## src/rtl/mul_input_arbiter_if.sv

```systemverilog
// Packet bus between the two requesters (NoC data path, config loader) and the
// multiplier input. The slave modport is the arbiter's view of the bus.
interface mul_input_arbiter_if #(
    parameter int NETWORK_SIZE  = 256,
    parameter int PAYLOAD_WIDTH = 32,
    parameter int TYPE_WIDTH    = 3
);
    // Integer floor square root so the sequence width stays a pure integer expression.
    function automatic int isqrt(input int n);
        int r;
        r = 0;
        while ((r + 1) * (r + 1) <= n) begin
            r = r + 1;
        end
        return r;
    endfunction

    localparam int SOURCE_WIDTH = $clog2(NETWORK_SIZE);
    localparam int SEQ_WIDTH    = $clog2(isqrt(NETWORK_SIZE) * 2);
    localparam int DATA_WIDTH   = PAYLOAD_WIDTH + SOURCE_WIDTH;

    logic                  dat_valid;
    logic [TYPE_WIDTH-1:0] dat_type;
    logic [SEQ_WIDTH-1:0]  dat_seqNum;
    logic [DATA_WIDTH-1:0] dat_data;
    logic                  dat_halt;

    logic                  cfg_valid;
    logic [TYPE_WIDTH-1:0] cfg_type;
    logic [SEQ_WIDTH-1:0]  cfg_seqNum;
    logic [DATA_WIDTH-1:0] cfg_data;
    logic                  cfg_last;
    logic                  cfg_halt;

    logic                  MUL_halt;
    logic                  MUL_valid;
    logic [TYPE_WIDTH-1:0] MUL_type;
    logic [SEQ_WIDTH-1:0]  MUL_seqNum;
    logic [DATA_WIDTH-1:0] MUL_data;

    logic                  cfg_busy;
    logic                  cfg_err;

    modport slave (
        input  dat_valid, dat_type, dat_seqNum, dat_data,
        output dat_halt,
        input  cfg_valid, cfg_type, cfg_seqNum, cfg_data, cfg_last,
        output cfg_halt,
        input  MUL_halt,
        output MUL_valid, MUL_type, MUL_seqNum, MUL_data,
        output cfg_busy, cfg_err
    );

    modport master (
        output dat_valid, dat_type, dat_seqNum, dat_data,
        input  dat_halt,
        output cfg_valid, cfg_type, cfg_seqNum, cfg_data, cfg_last,
        input  cfg_halt,
        output MUL_halt,
        input  MUL_valid, MUL_type, MUL_seqNum, MUL_data,
        input  cfg_busy, cfg_err
    );
endinterface

```

## src/rtl/mul_input_arbiter.sv

```systemverilog
// Round-robin arbiter sharing the multiplier packet input between the data path
// and the config loader; config bursts lock the grant until their last beat.
module mul_input_arbiter #(
    parameter int NETWORK_SIZE  = 256,
    parameter int PAYLOAD_WIDTH = 32,
    parameter int TYPE_WIDTH    = 3
) (
    input  logic                clk,
    input  logic                rst,
    mul_input_arbiter_if.slave  bus
);
    function automatic int isqrt(input int n);
        int r;
        r = 0;
        while ((r + 1) * (r + 1) <= n) begin
            r = r + 1;
        end
        return r;
    endfunction

    localparam int SOURCE_WIDTH = $clog2(NETWORK_SIZE);
    localparam int SEQ_WIDTH    = $clog2(isqrt(NETWORK_SIZE) * 2);
    localparam int DATA_WIDTH   = PAYLOAD_WIDTH + SOURCE_WIDTH;

    localparam logic [TYPE_WIDTH-1:0] TYPE_DATA = {TYPE_WIDTH{1'b0}};

    typedef enum logic [0:0] {
        ST_IDLE     = 1'b0,
        ST_CFG_LOCK = 1'b1
    } state_e;

    typedef enum logic [0:0] {
        GNT_DAT = 1'b0,
        GNT_CFG = 1'b1
    } grant_e;

    state_e                state_q,      state_d;
    grant_e                last_grant_q, last_grant_d;
    logic                  mul_valid_q,  mul_valid_d;
    logic [TYPE_WIDTH-1:0] mul_type_q,   mul_type_d;
    logic [SEQ_WIDTH-1:0]  mul_seq_q,    mul_seq_d;
    logic [DATA_WIDTH-1:0] mul_data_q,   mul_data_d;
    logic                  cfg_err_q,    cfg_err_d;

    logic gnt_dat_s;
    logic gnt_cfg_s;
    logic dat_acc_s;
    logic cfg_acc_s;
    logic cfg_illegal_s;

    // Grant selection: locked to cfg inside a burst, otherwise round robin on contention.
    always_comb begin
        gnt_dat_s = 1'b0;
        gnt_cfg_s = 1'b0;
        case (state_q)
            ST_IDLE: begin
                if (bus.dat_valid && bus.cfg_valid) begin
                    if (last_grant_q == GNT_DAT) begin
                        gnt_cfg_s = 1'b1;
                    end else begin
                        gnt_dat_s = 1'b1;
                    end
                end else if (bus.dat_valid) begin
                    gnt_dat_s = 1'b1;
                end else if (bus.cfg_valid) begin
                    gnt_cfg_s = 1'b1;
                end else begin
                    gnt_dat_s = 1'b0;
                    gnt_cfg_s = 1'b0;
                end
            end
            ST_CFG_LOCK: begin
                gnt_cfg_s = 1'b1;
            end
            default: begin
                gnt_dat_s = 1'b0;
                gnt_cfg_s = 1'b0;
            end
        endcase
    end

    // Acceptance qualifiers; an accepted DATA-typed cfg beat is consumed but dropped.
    always_comb begin
        dat_acc_s     = bus.dat_valid & gnt_dat_s & ~bus.MUL_halt;
        cfg_acc_s     = bus.cfg_valid & gnt_cfg_s & ~bus.MUL_halt;
        cfg_illegal_s = cfg_acc_s & (bus.cfg_type == TYPE_DATA);
    end

    // Next-state for the output stage, grant history, error flag and burst FSM.
    always_comb begin
        state_d      = state_q;
        last_grant_d = last_grant_q;
        mul_valid_d  = mul_valid_q;
        mul_type_d   = mul_type_q;
        mul_seq_d    = mul_seq_q;
        mul_data_d   = mul_data_q;
        cfg_err_d    = cfg_err_q | cfg_illegal_s;

        if (!bus.MUL_halt) begin
            if (gnt_dat_s) begin
                mul_valid_d = bus.dat_valid;
                mul_type_d  = bus.dat_type;
                mul_seq_d   = bus.dat_seqNum;
                mul_data_d  = bus.dat_data;
            end else if (gnt_cfg_s) begin
                if (cfg_illegal_s) begin
                    mul_valid_d = 1'b0;
                end else begin
                    mul_valid_d = bus.cfg_valid;
                    mul_type_d  = bus.cfg_type;
                    mul_seq_d   = bus.cfg_seqNum;
                    mul_data_d  = bus.cfg_data;
                end
            end else begin
                mul_valid_d = 1'b0;
            end
        end else begin
            mul_valid_d = mul_valid_q;
        end

        if (dat_acc_s) begin
            last_grant_d = GNT_DAT;
        end else if (cfg_acc_s) begin
            last_grant_d = GNT_CFG;
        end else begin
            last_grant_d = last_grant_q;
        end

        case (state_q)
            ST_IDLE: begin
                if (cfg_acc_s && !bus.cfg_last) begin
                    state_d = ST_CFG_LOCK;
                end else begin
                    state_d = ST_IDLE;
                end
            end
            ST_CFG_LOCK: begin
                if (cfg_acc_s && bus.cfg_last) begin
                    state_d = ST_IDLE;
                end else begin
                    state_d = ST_CFG_LOCK;
                end
            end
            default: begin
                state_d = ST_IDLE;
            end
        endcase
    end

    // State and output registers; reset abandons any burst in progress.
    always_ff @(posedge clk or negedge rst) begin
        if (!rst) begin
            state_q      <= ST_IDLE;
            last_grant_q <= GNT_DAT;
            mul_valid_q  <= 1'b0;
            mul_type_q   <= {TYPE_WIDTH{1'b0}};
            mul_seq_q    <= {SEQ_WIDTH{1'b0}};
            mul_data_q   <= {DATA_WIDTH{1'b0}};
            cfg_err_q    <= 1'b0;
        end else begin
            state_q      <= state_d;
            last_grant_q <= last_grant_d;
            mul_valid_q  <= mul_valid_d;
            mul_type_q   <= mul_type_d;
            mul_seq_q    <= mul_seq_d;
            mul_data_q   <= mul_data_d;
            cfg_err_q    <= cfg_err_d;
        end
    end

    // Halts mirror the multiplier's combinational halt so requesters stall in the same cycle.
    assign bus.dat_halt   = bus.MUL_halt | ~gnt_dat_s;
    assign bus.cfg_halt   = bus.MUL_halt | ~gnt_cfg_s;
    assign bus.MUL_valid  = mul_valid_q;
    assign bus.MUL_type   = mul_type_q;
    assign bus.MUL_seqNum = mul_seq_q;
    assign bus.MUL_data   = mul_data_q;
    assign bus.cfg_busy   = (state_q == ST_CFG_LOCK);
    assign bus.cfg_err    = cfg_err_q;
endmodule

```

## src/flat_wrapper.sv

```systemverilog
// flat-port wrapper written by rule: the top's interface ports become plain ports
module mul_input_arbiter_flat 
#(
    parameter int NETWORK_SIZE  = 256,
    parameter int PAYLOAD_WIDTH = 32,
    parameter int TYPE_WIDTH    = 3
)
  (clk, rst, bus_dat_valid, bus_dat_type, bus_dat_seqNum, bus_dat_data, bus_dat_halt, bus_cfg_valid, bus_cfg_type, bus_cfg_seqNum, bus_cfg_data, bus_cfg_last, bus_cfg_halt, bus_MUL_halt, bus_MUL_valid, bus_MUL_type, bus_MUL_seqNum, bus_MUL_data, bus_cfg_busy, bus_cfg_err);
  mul_input_arbiter_if #(.NETWORK_SIZE(NETWORK_SIZE), .PAYLOAD_WIDTH(PAYLOAD_WIDTH), .TYPE_WIDTH(TYPE_WIDTH)) bus_i ();
  input  logic clk;
  input  logic rst;
  input wire logic [$bits(bus_i.dat_valid)-1:0] bus_dat_valid;
  input wire logic [$bits(bus_i.dat_type)-1:0] bus_dat_type;
  input wire logic [$bits(bus_i.dat_seqNum)-1:0] bus_dat_seqNum;
  input wire logic [$bits(bus_i.dat_data)-1:0] bus_dat_data;
  output wire logic [$bits(bus_i.dat_halt)-1:0] bus_dat_halt;
  input wire logic [$bits(bus_i.cfg_valid)-1:0] bus_cfg_valid;
  input wire logic [$bits(bus_i.cfg_type)-1:0] bus_cfg_type;
  input wire logic [$bits(bus_i.cfg_seqNum)-1:0] bus_cfg_seqNum;
  input wire logic [$bits(bus_i.cfg_data)-1:0] bus_cfg_data;
  input wire logic [$bits(bus_i.cfg_last)-1:0] bus_cfg_last;
  output wire logic [$bits(bus_i.cfg_halt)-1:0] bus_cfg_halt;
  input wire logic [$bits(bus_i.MUL_halt)-1:0] bus_MUL_halt;
  output wire logic [$bits(bus_i.MUL_valid)-1:0] bus_MUL_valid;
  output wire logic [$bits(bus_i.MUL_type)-1:0] bus_MUL_type;
  output wire logic [$bits(bus_i.MUL_seqNum)-1:0] bus_MUL_seqNum;
  output wire logic [$bits(bus_i.MUL_data)-1:0] bus_MUL_data;
  output wire logic [$bits(bus_i.cfg_busy)-1:0] bus_cfg_busy;
  output wire logic [$bits(bus_i.cfg_err)-1:0] bus_cfg_err;
  assign bus_i.dat_valid = bus_dat_valid;
  assign bus_i.dat_type = bus_dat_type;
  assign bus_i.dat_seqNum = bus_dat_seqNum;
  assign bus_i.dat_data = bus_dat_data;
  assign bus_dat_halt = bus_i.dat_halt;
  assign bus_i.cfg_valid = bus_cfg_valid;
  assign bus_i.cfg_type = bus_cfg_type;
  assign bus_i.cfg_seqNum = bus_cfg_seqNum;
  assign bus_i.cfg_data = bus_cfg_data;
  assign bus_i.cfg_last = bus_cfg_last;
  assign bus_cfg_halt = bus_i.cfg_halt;
  assign bus_i.MUL_halt = bus_MUL_halt;
  assign bus_MUL_valid = bus_i.MUL_valid;
  assign bus_MUL_type = bus_i.MUL_type;
  assign bus_MUL_seqNum = bus_i.MUL_seqNum;
  assign bus_MUL_data = bus_i.MUL_data;
  assign bus_cfg_busy = bus_i.cfg_busy;
  assign bus_cfg_err = bus_i.cfg_err;
  mul_input_arbiter #(.NETWORK_SIZE(NETWORK_SIZE), .PAYLOAD_WIDTH(PAYLOAD_WIDTH), .TYPE_WIDTH(TYPE_WIDTH)) u_core (.clk(clk), .rst(rst), .bus(bus_i));
endmodule
```

## config.mk

```make
export PLATFORM = asap7
export DESIGN_NAME = mul_input_arbiter_flat
export DESIGN_NICKNAME = d
export VERILOG_FILES = /design/src/rtl/mul_input_arbiter_if.sv /design/src/rtl/mul_input_arbiter.sv /design/src/flat_wrapper.sv
export SDC_FILE = /design/constraint.sdc
export NUM_CORES = 1
export LEC_CHECK = 0
export ABC_AREA = 1
export ABC_CLOCK_PERIOD_IN_PS = 430
export BUFFER_PORTS_ARGS = -buffer_cell BUFx3_ASAP7_75t_R
export CORE_MARGIN = 1.5
export CORE_UTILIZATION = 37
export CORNER = BC
export CTS_CLUSTER_DIAMETER = 10
export CTS_CLUSTER_SIZE = 20
export DETAILED_ROUTE_END_ITERATION = 8
export PLACE_DENSITY_LB_ADDON = 0.25
export SETUP_SLACK_MARGIN = 30.0
export SYNTH_ARGS = -nofsm -noshare
export SYNTH_HDL_FRONTEND = slang
export SYNTH_SLANG_ARGS = --single-unit
```

## constraint.sdc

```tcl
# times in ps, capacitances in fF
create_clock -name clk -period 430 [get_ports clk]
set_input_delay 64.5 -clock clk [delete_from_list [all_inputs] [get_ports clk]]
set_output_delay 64.5 -clock clk [all_outputs]
set_load 0.5 [all_outputs]
```

**Word-level counts from Yosys, hierarchy flattened**

Index checks and enable logic that the tools add are counted.

- Input port bits: 102
- Output and inout port bits: 53
- Bits in registers: 52
- Word-level logic and storage cells: 54

- Equal/unequal tests: 1
- Reductions and logical operators: 8
- Muxes and demuxes: 26
- Bitwise logic cells: 12

Operators by type and width:

| operator | number |
|---|---|
| $mux 40 | 3 |
| $mux 1 | 15 |
| $mux 5 | 3 |
| $mux 3 | 3 |
| $and 1x1->1 | 5 |
| $not 1->1 | 4 |
| $pmux 1 s2 | 2 |
| $reduce_bool 2->1 | 2 |
| $logic_and 1x1->1 | 3 |
| $logic_not 3->1 | 1 |
| $or 1x1->1 | 3 |
| $reduce_and 3->1 | 1 |
| $ne 2x1->1 const B | 1 |
| $logic_not 1->1 | 1 |

**Depth between registers and ports, before layout**

Gate-level depths: netlist of run 1.

- Word-level depth: 10
- Gate-level depth with buffers: 9
- Gate-level depth less buffers: 7

**Least setup slack after synthesis of run 1**

No wires, ideal clock.

- Path kind: input to register
- Start: input port bus_cfg_valid
- End: register u_core.mul_data_q[0], in the netlist u_core.bus.MUL_data[0]
- Path slack: 223.7 ps
- Stages on the path: 8
- Library setup time: 15.0 ps
- Data required time: 415.0 ps
- Arrival time: 191.4 ps
- Path buffers: 2
- Cells stage by stage: AND2x4 > OAI21x1 > NOR2x1 > OAI21x1 > BUFx3 > BUFx3 > NAND2x1 > NAND2x1

- Longest elaborated chain between the ends: 9
- Elaborated cells between the ends (all ways): 14
- Those cells by class: 1 x eq/ne; 7 x mux; 3 x bitwise; 3 x reduce/logical

Ends and longest elaborated chain:

| element | RTL line | RTL |
|---|---|---|
| start, declared | flat_wrapper.sv:17 | `input wire logic [$bits(bus_i.cfg_valid)-1:0] bus_cfg_valid;` |
| $mux 1 | mul_input_arbiter.sv:65 | `end else if (bus.cfg_valid) begin` |
| $mux 1 | mul_input_arbiter.sv:63 | `end else if (bus.dat_valid) begin` |
| $mux 1 | mul_input_arbiter.sv:57 | `if (bus.dat_valid && bus.cfg_valid) begin` |
| $pmux 1 s2 | mul_input_arbiter.sv:55 | `case (state_q)` |
| $and 1x1->1 (2 in a row) | mul_input_arbiter.sv:85 | `cfg_acc_s = bus.cfg_valid & gnt_cfg_s & ~bus.MUL_halt;` |
| $and 1x1->1 | mul_input_arbiter.sv:86 | `cfg_illegal_s = cfg_acc_s & (bus.cfg_type == TYPE_DATA);` |
| $ne 2x1->1 (no line) | -- |  |
| $reduce_and 3->1 (no line) | -- |  |
| end signal, assigned | mul_input_arbiter.sv:158 | `mul_data_q <= {DATA_WIDTH{1'b0}};` |
| end signal, assigned | mul_input_arbiter.sv:166 | `mul_data_q <= mul_data_d;` |
| end, declared | mul_input_arbiter.sv:42 | `logic [DATA_WIDTH-1:0] mul_data_q, mul_data_d;` |

Parallel ways exist; a longest one is shown, timed or not.
A chain may end at the register's enable or synchronous reset.

**Worst setup path in the final report of run 1**

- Start: register u_core.state_q, in the netlist u_core.bus.cfg_busy
- End: register u_core.mul_data_q[29], in the netlist u_core.bus.MUL_data[29]

- Longest elaborated chain between the ends: 7
- Elaborated cells between the ends (all ways): 10
- Those cells by class: 1 x eq/ne; 3 x mux; 4 x bitwise; 2 x reduce/logical

Ends and longest elaborated chain:

| element | RTL line | RTL |
|---|---|---|
| start, declared | mul_input_arbiter.sv:37 | `state_e state_q, state_d;` |
| start signal, assigned | mul_input_arbiter.sv:161 | `state_q <= state_d;` |
| $not 1->1 | -- |  |
| $pmux 1 s2 | mul_input_arbiter.sv:55 |  |
| $and 1x1->1 (2 in a row) | mul_input_arbiter.sv:85 |  |
| $and 1x1->1 | mul_input_arbiter.sv:86 |  |
| $ne 2x1->1 (no line) | -- |  |
| $reduce_and 3->1 (no line) | -- |  |

Parallel ways exist; a longest one is shown, timed or not.

==> metrics, run 1 <==
outcome finished, final reports clean; CTS tree done; startpoint types flop; Vias/cell about 5.2; internal power 476.4 µW; CP arrival 310 ps; antenna fix cells 0; Sw Share 0.3838; Seq pwr share 0.357; Clock Sink Count 52; die area 216.7 µm²; FF+latch count, synth 52; Distinct cells, synth 17; CTS root buf BUFx4; core area 132.3 µm²; syn avg cell area 0.1155 µm²; H-tree level count 2; Pwr Total 773.3 µW; Rel. slew slack 0.3329; Reg clk slew, reported paths 20 ps; Yosys top cell area share 0.3878; antenna viol nets, final 0; cell area after layout slightly below 70 µm²; Via Count 3742; # DRC 0; post-cts sizing count 0; total global-route track usage 0.06163; row cnt between 40 and 50; Hold Violations, Final 0; Die Height 14.72 µm; gr ovfl total 0; sw power 296.8 µW; Cell Area, Placed 67.64 µm²; final wirelength around 1.1 mm; PortBufs 154; dpl hpwl 853.6 µm; RR Startpoint u_core.bus.cfg_busy; Ports 155; area leader, netlist DFFASRHQNx1; crit path time final 270.8 ps; Clk Latency, worst-skew pair 43 ps; pwr dens 11350 nW/µm²; RSZ-0062 raised after global routing no; Post-CTS Setup Bufs 0; Worst Reg-to-Reg Cells 7; # hold bufs at CTS 0; setup TNS 0 ps; period utilization 0.6298; vias in the first global route 3737; Max IR drop VDD 0.002786 V; DR WL/cell between 1 and 1.5 µm; DRT iter0 DRCs 63; skew final 2.037 ps; top post-synthesis cells by area DFFASRHQNx1, NAND2x1, OAI21x1; reg2reg end u_core.bus.MUL_data[29]; global placer's final weighted congestion 0.5449; fin nets 737; Req. time, crit path 469 ps; Layout area overhead 34.08%; sequential area share after synthesis 0.3878; CTS Buffer Depth 2; Static Leak 36.06 nW; Hold Crit Class in2async; # setup viols final 0; max_cap viols 0; fraction of layout cells with a size suffix above 1 0.2638; pin count of the biggest net entering global routing 97; R2R Setup Slk 159 ps; combinational fraction of design power 0.539; Post-Synthesis Cells 440; crit path max fanout 96; Initial Util 0.3843; DR pass1 iterations 2; Die X 14.72 µm; Max Clk Rate 3693 MHz; Worst Tran Pin Value 213.5 ps; CP endpoint kind flop; Crit Path Category reg2reg; first-pass GRT wire length approximately 1.7 mm; YS warnings 1; total CTS buffers 5; Syn Std Cell Area 50.83 µm²; Slew Limit Fails 0; clock share of power 0.103
sequential cells by signal (all words and copies together), names as in the netlist:
name                   count
u_core.bus.MUL_valid       1
u_core.bus.MUL_type        3
u_core.bus.MUL_seqNum      5
u_core.last_grant_q        1
u_core.bus.MUL_data       40
u_core.bus.cfg_err         1
u_core.bus.cfg_busy        1
per-stage QoR:
stage | cells | hold WS [ps] | worst slack [ps] | utilization
3_5_place_dp | 712 | 37.55 | 174.2 | 0.5114
5_1_grt | 717 | 33.19 | 164.2 | 0.5152
6_report | 717 | 32.20 | 159.2 | 0.5152
4_1_cts | 717 | 33.38 | 190.7 | 0.5152
2_1_floorplan | 491 | 36.03 | 223.7 | -
3_3_place_gp | 712 | 37.75 | 178.0 | 0.5114
kinds of logic (layout without fill, tap and decap cells):
group,Yosys count,after routing,share of synthesized area
compound gates,57,57,0.1305
simple gates,205,205,0.3574
buf+inv,125,267,0.1234
flops,52,52,0.3878
other cells,1,52,0.0008606
synthesized netlist by cell type:
master / instances
AND2x4: 1
AO21x1: 1
AO22x1: 1
AOI21x1: 2
BUFx2: 14
BUFx3: 4
BUFx6f: 2
DFFASRHQNx1: 52
INVx1: 104
INVx2: 1
NAND2x1: 197
NAND2x2: 2
NOR2x1: 3
NOR2x2: 1
OAI21x1: 53
OR3x1: 1
TIEHIx1: 1
layout by cell type (no fill, tap or decap), types with 2 or more instances in the layout:
| cell type | netlist | routed |
|---|---|---|
| NAND2x2 | 2 | 2 |
| NAND2x1 | 197 | 197 |
| DFFASRHQNx1 | 52 | 52 |
| OAI21x1 | 53 | 53 |
| BUFx3 | 4 | 156 |
| NOR2x1 | 3 | 3 |
| TIEHIx1 | 1 | 52 |
| AOI21x1 | 2 | 2 |
| INVx1 | 104 | 104 |
| BUFx4 | 0 | 5 |
power by group through the flow:
stage | Clock, mW | Sequential, mW | Combinational (mW)
after CTS | 0.0826 | 0.277 | 0.423
after global routing | 0.0869 | 0.278 | 0.444
after floorplan | 0 | 0.280 | 0.267
after detailed placement | 0 | 0.282 | 0.421
final | 0.0800 | 0.276 | 0.417
after global placement | 0 | 0.282 | 0.419
routing by layer:
layer,GRT usage,routed length (µm),vias up
M7,0,0,-
M6,0,0,0
M5,0.02774,83,0
M4,0.03191,118,89
M3,0.1171,489,200
M2,0.1271,372,1866
M1,-,-,1587
final cells by class:
type,instances,area [µm²]
Tap cell,84,2.449
Tie cell,52,2.274
Fill cell,753,64.12
Inverter,105,4.607
Multi-Input combinational cell,262,24.80
Clock buffer,5,0.5103
Timing Repair Buffer,157,13.79
Sequential cell,52,19.71
critical path: stages (launching register included):
cell,delay [ps]
DFFASRHQNx1,57
NAND2x2,22
NOR2x2,15
BUFx6f,37
NAND2x1,37
OAI21x1,14
NAND2x1,17
NAND2x1,8
how the worst max path moves through the flow:
stage                     slack (ps)                start  cells past startpoint                 endpoint
after CTS                        191  u_core.bus.cfg_busy                      8  u_core.bus.MUL_data[32]
after floorplan                  224        bus_cfg_valid                      8   u_core.bus.MUL_data[0]
after detailed placement         174        bus_cfg_valid                      8  u_core.bus.MUL_data[32]
final                            159  u_core.bus.cfg_busy                      7  u_core.bus.MUL_data[29]
after global routing             164  u_core.bus.cfg_busy                      7  u_core.bus.MUL_data[33]
after global placement           178        bus_cfg_valid                      8  u_core.bus.MUL_data[26]
No activity file was read; power rests on OpenSTA's default activity.
==> run 2, diff against run 1 <==
--- a/config.mk
+++ b/config.mk
@@ -6,7 +6,7 @@
 export NUM_CORES = 1
 export LEC_CHECK = 0
 export ABC_AREA = 1
-export ABC_CLOCK_PERIOD_IN_PS = 430
+export ABC_CLOCK_PERIOD_IN_PS = 230
 export BUFFER_PORTS_ARGS = -buffer_cell BUFx3_ASAP7_75t_R
 export CORE_MARGIN = 1.5
 export CORE_UTILIZATION = 37
==> constraint.sdc (replaced) <==
# times in ps, capacitances in fF
create_clock -name clk -period 230 [get_ports clk]
set_input_delay 34.5 -clock clk [delete_from_list [all_inputs] [get_ports clk]]
set_output_delay 34.5 -clock clk [all_outputs]
set_load 0.5 [all_outputs]
==> run 2 against run 1 <==
Wire length up 8.9%. Non-clock buffer count rose by 7. Clock power grew to 2.5 times the previous value. First-iteration DRC count down 54%. Sequential share of layout area decreased by 1.2 points. Hold slack lost 29 ps. Clock-buffer cell count rose by 2. Sequential power up 86%. Maximum frequency rose by 35%. Critical path type unchanged. Largest cell class unchanged.
==> metrics, run 2 (synthesis gave the netlist of run 1 again) <==
outcome finished, final reports clean; dpl hpwl 893.9 µm; setup TNS 0 ps; Die X 14.72 µm; antenna viol nets, final 0; Max Clk Rate between 4000 and 5000 MHz; Reg clk slew, reported paths 21 ps; total CTS buffers 5; PortBufs about 150; GRT busiest layer M3; Layout area overhead 39.79%; Die Height roughly 15 µm; most used cells in the layout excluding fill and tap cells NAND2x1, BUFx3, INVx1, OAI21x1; CP arrival roughly 240 ps; HP Start bus_MUL_halt; Max IR drop VDD 0.005964 V; R2R Setup Slk between 20 and 30 ps; row cnt 42; Hold Crit Class in2reg; Vias/cell 5.347; max reg flops 40; skew final 2.911 ps; hold depth 2; fraction of layout cells with a size suffix above 1 0.3033; crit path max fanout between 40 and 50; Hold EP u_core.bus.MUL_valid; pin count of the biggest net entering global routing 97; Static Leak 39.15 nW; global placer's final weighted congestion around 0.54; core area between 100 and 150 µm²; Crit Path Category reg2reg; H-tree level count 2; # setup viols final 0; Worst Tran Pin Value 122.7 ps; CTS root buf BUFx4; Worst Reg-to-Reg Cells 8; period utilization 0.8725; Via Count 3887; dpl cells between 700 and 800; fin nets 744; crit path max-delay cell type DFFASRHQNx1; GR Util M3 0.1288; Slew Limit Fails 0; RR Startpoint u_core.bus.cfg_busy; crit path time final around 200 ps; fin cells 727; die area 216.7 µm²; DR WL/cell around 1.6 µm; Filler cells 739; total global-route track usage 0.06409; worst-path cell chain NAND2x2 > NOR2x2 > BUFx3 > BUFx24 > NAND2x1 > OAI21x1 > NAND2x1 > NAND2x1; Clk Latency, worst-skew pair 44 ps; Rel. slew slack 0.6167; # hold bufs at CTS 0; Req. time, crit path about 270 ps; CTS tree done; cell area after layout 71.05 µm²; Hold Violations, Final 0; DR pass1 iterations 2; max_cap viols 0; CTS Buffer Depth 2; Final WS setup 29.32 ps; gr ovfl total 0; pwr dens 21610 nW/µm²; # DRC 0; final wirelength approximately 1.2 mm; vias in the first global route 3951; first-pass GRT wire length 1.787 mm; M4 Track Usage GR 0.03044; RSZ-0062 raised after global routing yes; GR Util M2 0.1246; reg2reg end u_core.bus.MUL_data[30]; Cell Area, Placed 68.22 µm²; Initial Util 0.3843; DRT iter0 DRCs 29; Critical Path Max Stage Delay between 50 and 60 ps; commonest non-fill, non-tap cell in the layout NAND2x1; cell seen most often among critical-path stages NAND2x1; antenna fix cells 0; startpoint types flop; Ports 155; pre-CTS setup slack 28.25 ps; final core utilization 0.5371; Clock Sink Count 52; CP endpoint kind flop
==> run 2: timing repair <==
action / CTS / global route
gates cloned: 0 / 1
resized for setup: 1 / 23
pin swaps: 0 / 2
endpoints found under the setup margin: 45 / 46
setup buffers: 2 / 2
==> run 2: per-layer routing <==
metal  vias to the layer above  wire, µm
M1                        1604         -
M2                        1987       406
M3                         209       540
M4                          87       119
M5                           0        91
M6                           0         0
M7                           -         0
==> run 2: stage by stage <==
stage          hold WS, ps  total power, mW
6_report             3.690            1.535
5_1_grt              2.063            1.603
4_1_cts              1.988            1.524
3_5_place_dp         37.44            1.317
3_3_place_gp         37.62            1.311
2_1_floorplan        17.60            1.021
==> run 2: final cells by class <==
| class | instances | area, µm² | area share |
|---|---|---|---|
| Tap cell | 84 | 2.449 | 0.03448 |
| Timing Repair Buffer | 164 | 15.22 | 0.2142 |
| Inverter | 105 | 4.607 | 0.06485 |
| Clock inverter | 1 | 0.07290 | 0.001026 |
| Tie cell | 52 | 2.274 | 0.03201 |
| Multi-Input combinational cell | 262 | 25.85 | 0.3638 |
| Sequential cell | 52 | 19.71 | 0.2774 |
| Clock buffer | 7 | 0.8602 | 0.01211 |
==> run 2: power by group <==
| group | leakage (nW) | switching, mW | internal, mW |
|---|---|---|---|
| Sequential | 5.97 | 0.0371 | 0.477 |
| Clock | 0.734 | 0.109 | 0.0938 |
| Combinational | 32.4 | 0.443 | 0.375 |
==> run 2: worst max-delay path by stage <==
stage,from,to,slack (ps),cells past startpoint
6_report,u_core.bus.cfg_busy,u_core.bus.MUL_data[30],29,8
4_1_cts,u_core.bus.cfg_busy,bus_dat_halt,33,4
3_3_place_gp,u_core.last_grant_q,u_core.bus.MUL_data[21],31,7
3_5_place_dp,u_core.bus.cfg_busy,u_core.bus.MUL_data[22],28,8
2_1_floorplan,u_core.last_grant_q,u_core.bus.MUL_data[0],31,8
5_1_grt,u_core.last_grant_q,u_core.bus.MUL_data[31],26,7
==> run 2: worst max-delay path: cells and delay by family (launching register included) <==
kind / cells / cell delay [ps]
buf+inv: 2 / 39
compound gates: 1 / 12
simple gates: 5 / 72
flops: 1 / 52
==> run 3, diff against run 2 <==
--- a/config.mk
+++ b/config.mk
@@ -14,7 +14,7 @@
 export CTS_CLUSTER_DIAMETER = 10
 export CTS_CLUSTER_SIZE = 20
 export DETAILED_ROUTE_END_ITERATION = 8
-export PLACE_DENSITY_LB_ADDON = 0.25
+export PLACE_DENSITY = 0.7
 export SETUP_SLACK_MARGIN = 30.0
 export SYNTH_ARGS = -nofsm -noshare
 export SYNTH_HDL_FRONTEND = slang
==> run 3 against run 2 <==
Total power is 2.3% lower. Utilization shrank 0.98 points. First-iteration DRC count rose to 2.6 times the previous value. Final area decreased by 1.8%. Flip-flop and latch count is the same. Clock-buffer cell count is the same. Worst setup slack better by 2.4 ps.
==> metrics, run 3 (synthesis gave the netlist of run 1 again) <==
outcome finished, final reports clean; Initial Util 0.3843; crit path max fanout 25; PortBufs 154; Critical Path Max Stage Delay 48 ps; row cnt 42; antenna fix cells 0; total global-route track usage 0.06278; Ports 155; fraction of layout cells with a size suffix above 1 0.2797; DRT iter0 DRCs between 70 and 80; Clock Sink Count 52; RSZ-0062 raised after global routing yes; Worst Reg-to-Reg Cells 7; antenna viol nets, final 0; vias in the first global route slightly below 4000; reg2reg end u_core.bus.MUL_data[23]; Max Clk Rate 5044 MHz; startpoint types flop; Clk Latency, worst-skew pair between 40 and 50 ps; CTS Buffer Depth 2; dpl cells 714; Pwr Total roughly 1.5 mW; gr ovfl total 0; final wirelength ~1.1 mm; fin nets 742; period utilization 0.8619; DR pass1 iterations 2; # hold bufs at CTS 0; fin cells around 720; # setup viols final 0; Via Count 3837; core area 132.3 µm²; Crit Path Category reg2reg; Crit path buffers/inverters 1; dpl hpwl 905.3 µm; worst-path cell chain AND2x4 > OAI21x1 > NOR2x1 > OAI21x1 > BUFx6f > NAND2x1 > NAND2x1; skew final 2.767 ps; Hold Violations, Final 0; Cell Area, Placed 68.34 µm²; Worst Tran Pin Value roughly 120 ps; Req. time, crit path approximately 260 ps; R2R Setup Slk 32 ps; CTS root buf BUFx4; H-tree level count 2; setup TNS 0 ps; Filler cells 743; pin count of the biggest net entering global routing 97; Vias/cell around 5.3; total CTS buffers 5; Die Height 14.72 µm; CP arrival 228 ps; max_cap viols 0; first-pass GRT wire length 1.755 mm; Layout area overhead 37.23%; Max IR drop VDD around 0.0045 V; Rel. slew slack 0.6113; die area 216.7 µm²; DR WL/cell about 1.5 µm; Hold Crit Class in2async; crit path max-delay cell type DFFASRHQNx1; Min Hold Slack 2.063 ps; CP endpoint kind flop; most used cells in the layout excluding fill and tap cells NAND2x1, BUFx3, INVx1, OAI21x1; # DRC 0; pwr dens 21510 nW/µm²; Reg clk slew, reported paths ~20 ps; global placer's final weighted congestion 0.5411; max reg flops 40; Die X 14.72 µm; Crit path max-delay family simple AND/OR/NAND/NOR gates; crit path time final 198.2 ps; commonest non-fill, non-tap cell in the layout NAND2x1; Slew Limit Fails 0; cell area after layout between 60 and 70 µm²; Static Leak between 30 and 40 nW; CTS tree done; RR Startpoint u_core.last_grant_q
-- run 3: timing repair --
item                       CTS  global route
setup buffers                2             1
setup endpoints to repair    7            49
resized for setup            0             5
pin swaps                    0             3
-- run 3: how the worst max path moves through the flow --
stage	endpoint	startpoint	slack, ps	cells past startpoint
floorplan	u_core.bus.MUL_data[0]	u_core.last_grant_q	31	8
global placement	u_core.bus.MUL_data[23]	u_core.last_grant_q	33	7
detailed placement	u_core.bus.MUL_seqNum[0]	u_core.bus.cfg_busy	34	8
CTS	bus_dat_halt	u_core.bus.cfg_busy	33	4
global route	bus_dat_halt	u_core.bus.cfg_busy	29	4
finish	u_core.bus.MUL_data[23]	u_core.last_grant_q	32	7
-- run 3: routing by layer --
layer | GRT usage | up-vias | routed length [µm]
M2 | 0.1220 | 1936 | 380
M1 | - | 1599 | -
M5 | 0.03214 | 0 | 94
M3 | 0.1227 | 216 | 502
M6 | 0 | 0 | 0
M4 | 0.03247 | 86 | 124
M7 | 0 | - | 0
-- run 3: per-stage QoR --
stage,setup WS [ps],utilization
2_1_floorplan,31.38,-
3_3_place_gp,32.73,0.5166
3_5_place_dp,33.61,0.5166
4_1_cts,32.99,0.5245
5_1_grt,29.38,0.5273
6_report,31.75,0.5273
-- run 3: cell type report --
cell class / instances / area [µm²] / area share
timing repair buffer: 162 / 14.76 / 0.2115
clock buffer: 7 / 0.8602 / 0.01233
multi-input combinational: 262 / 25.09 / 0.3597
inverter: 105 / 4.607 / 0.06605
tap: 84 / 2.449 / 0.03512
tie: 52 / 2.274 / 0.03261
sequential: 52 / 19.71 / 0.2826
-- run 3: where the power goes --
group / switching (mW) / internal, mW
Combinational: 0.432 / 0.363
Sequential: 0.0359 / 0.478
Clock: 0.100 / 0.0915
Total: 0.568 / 0.932
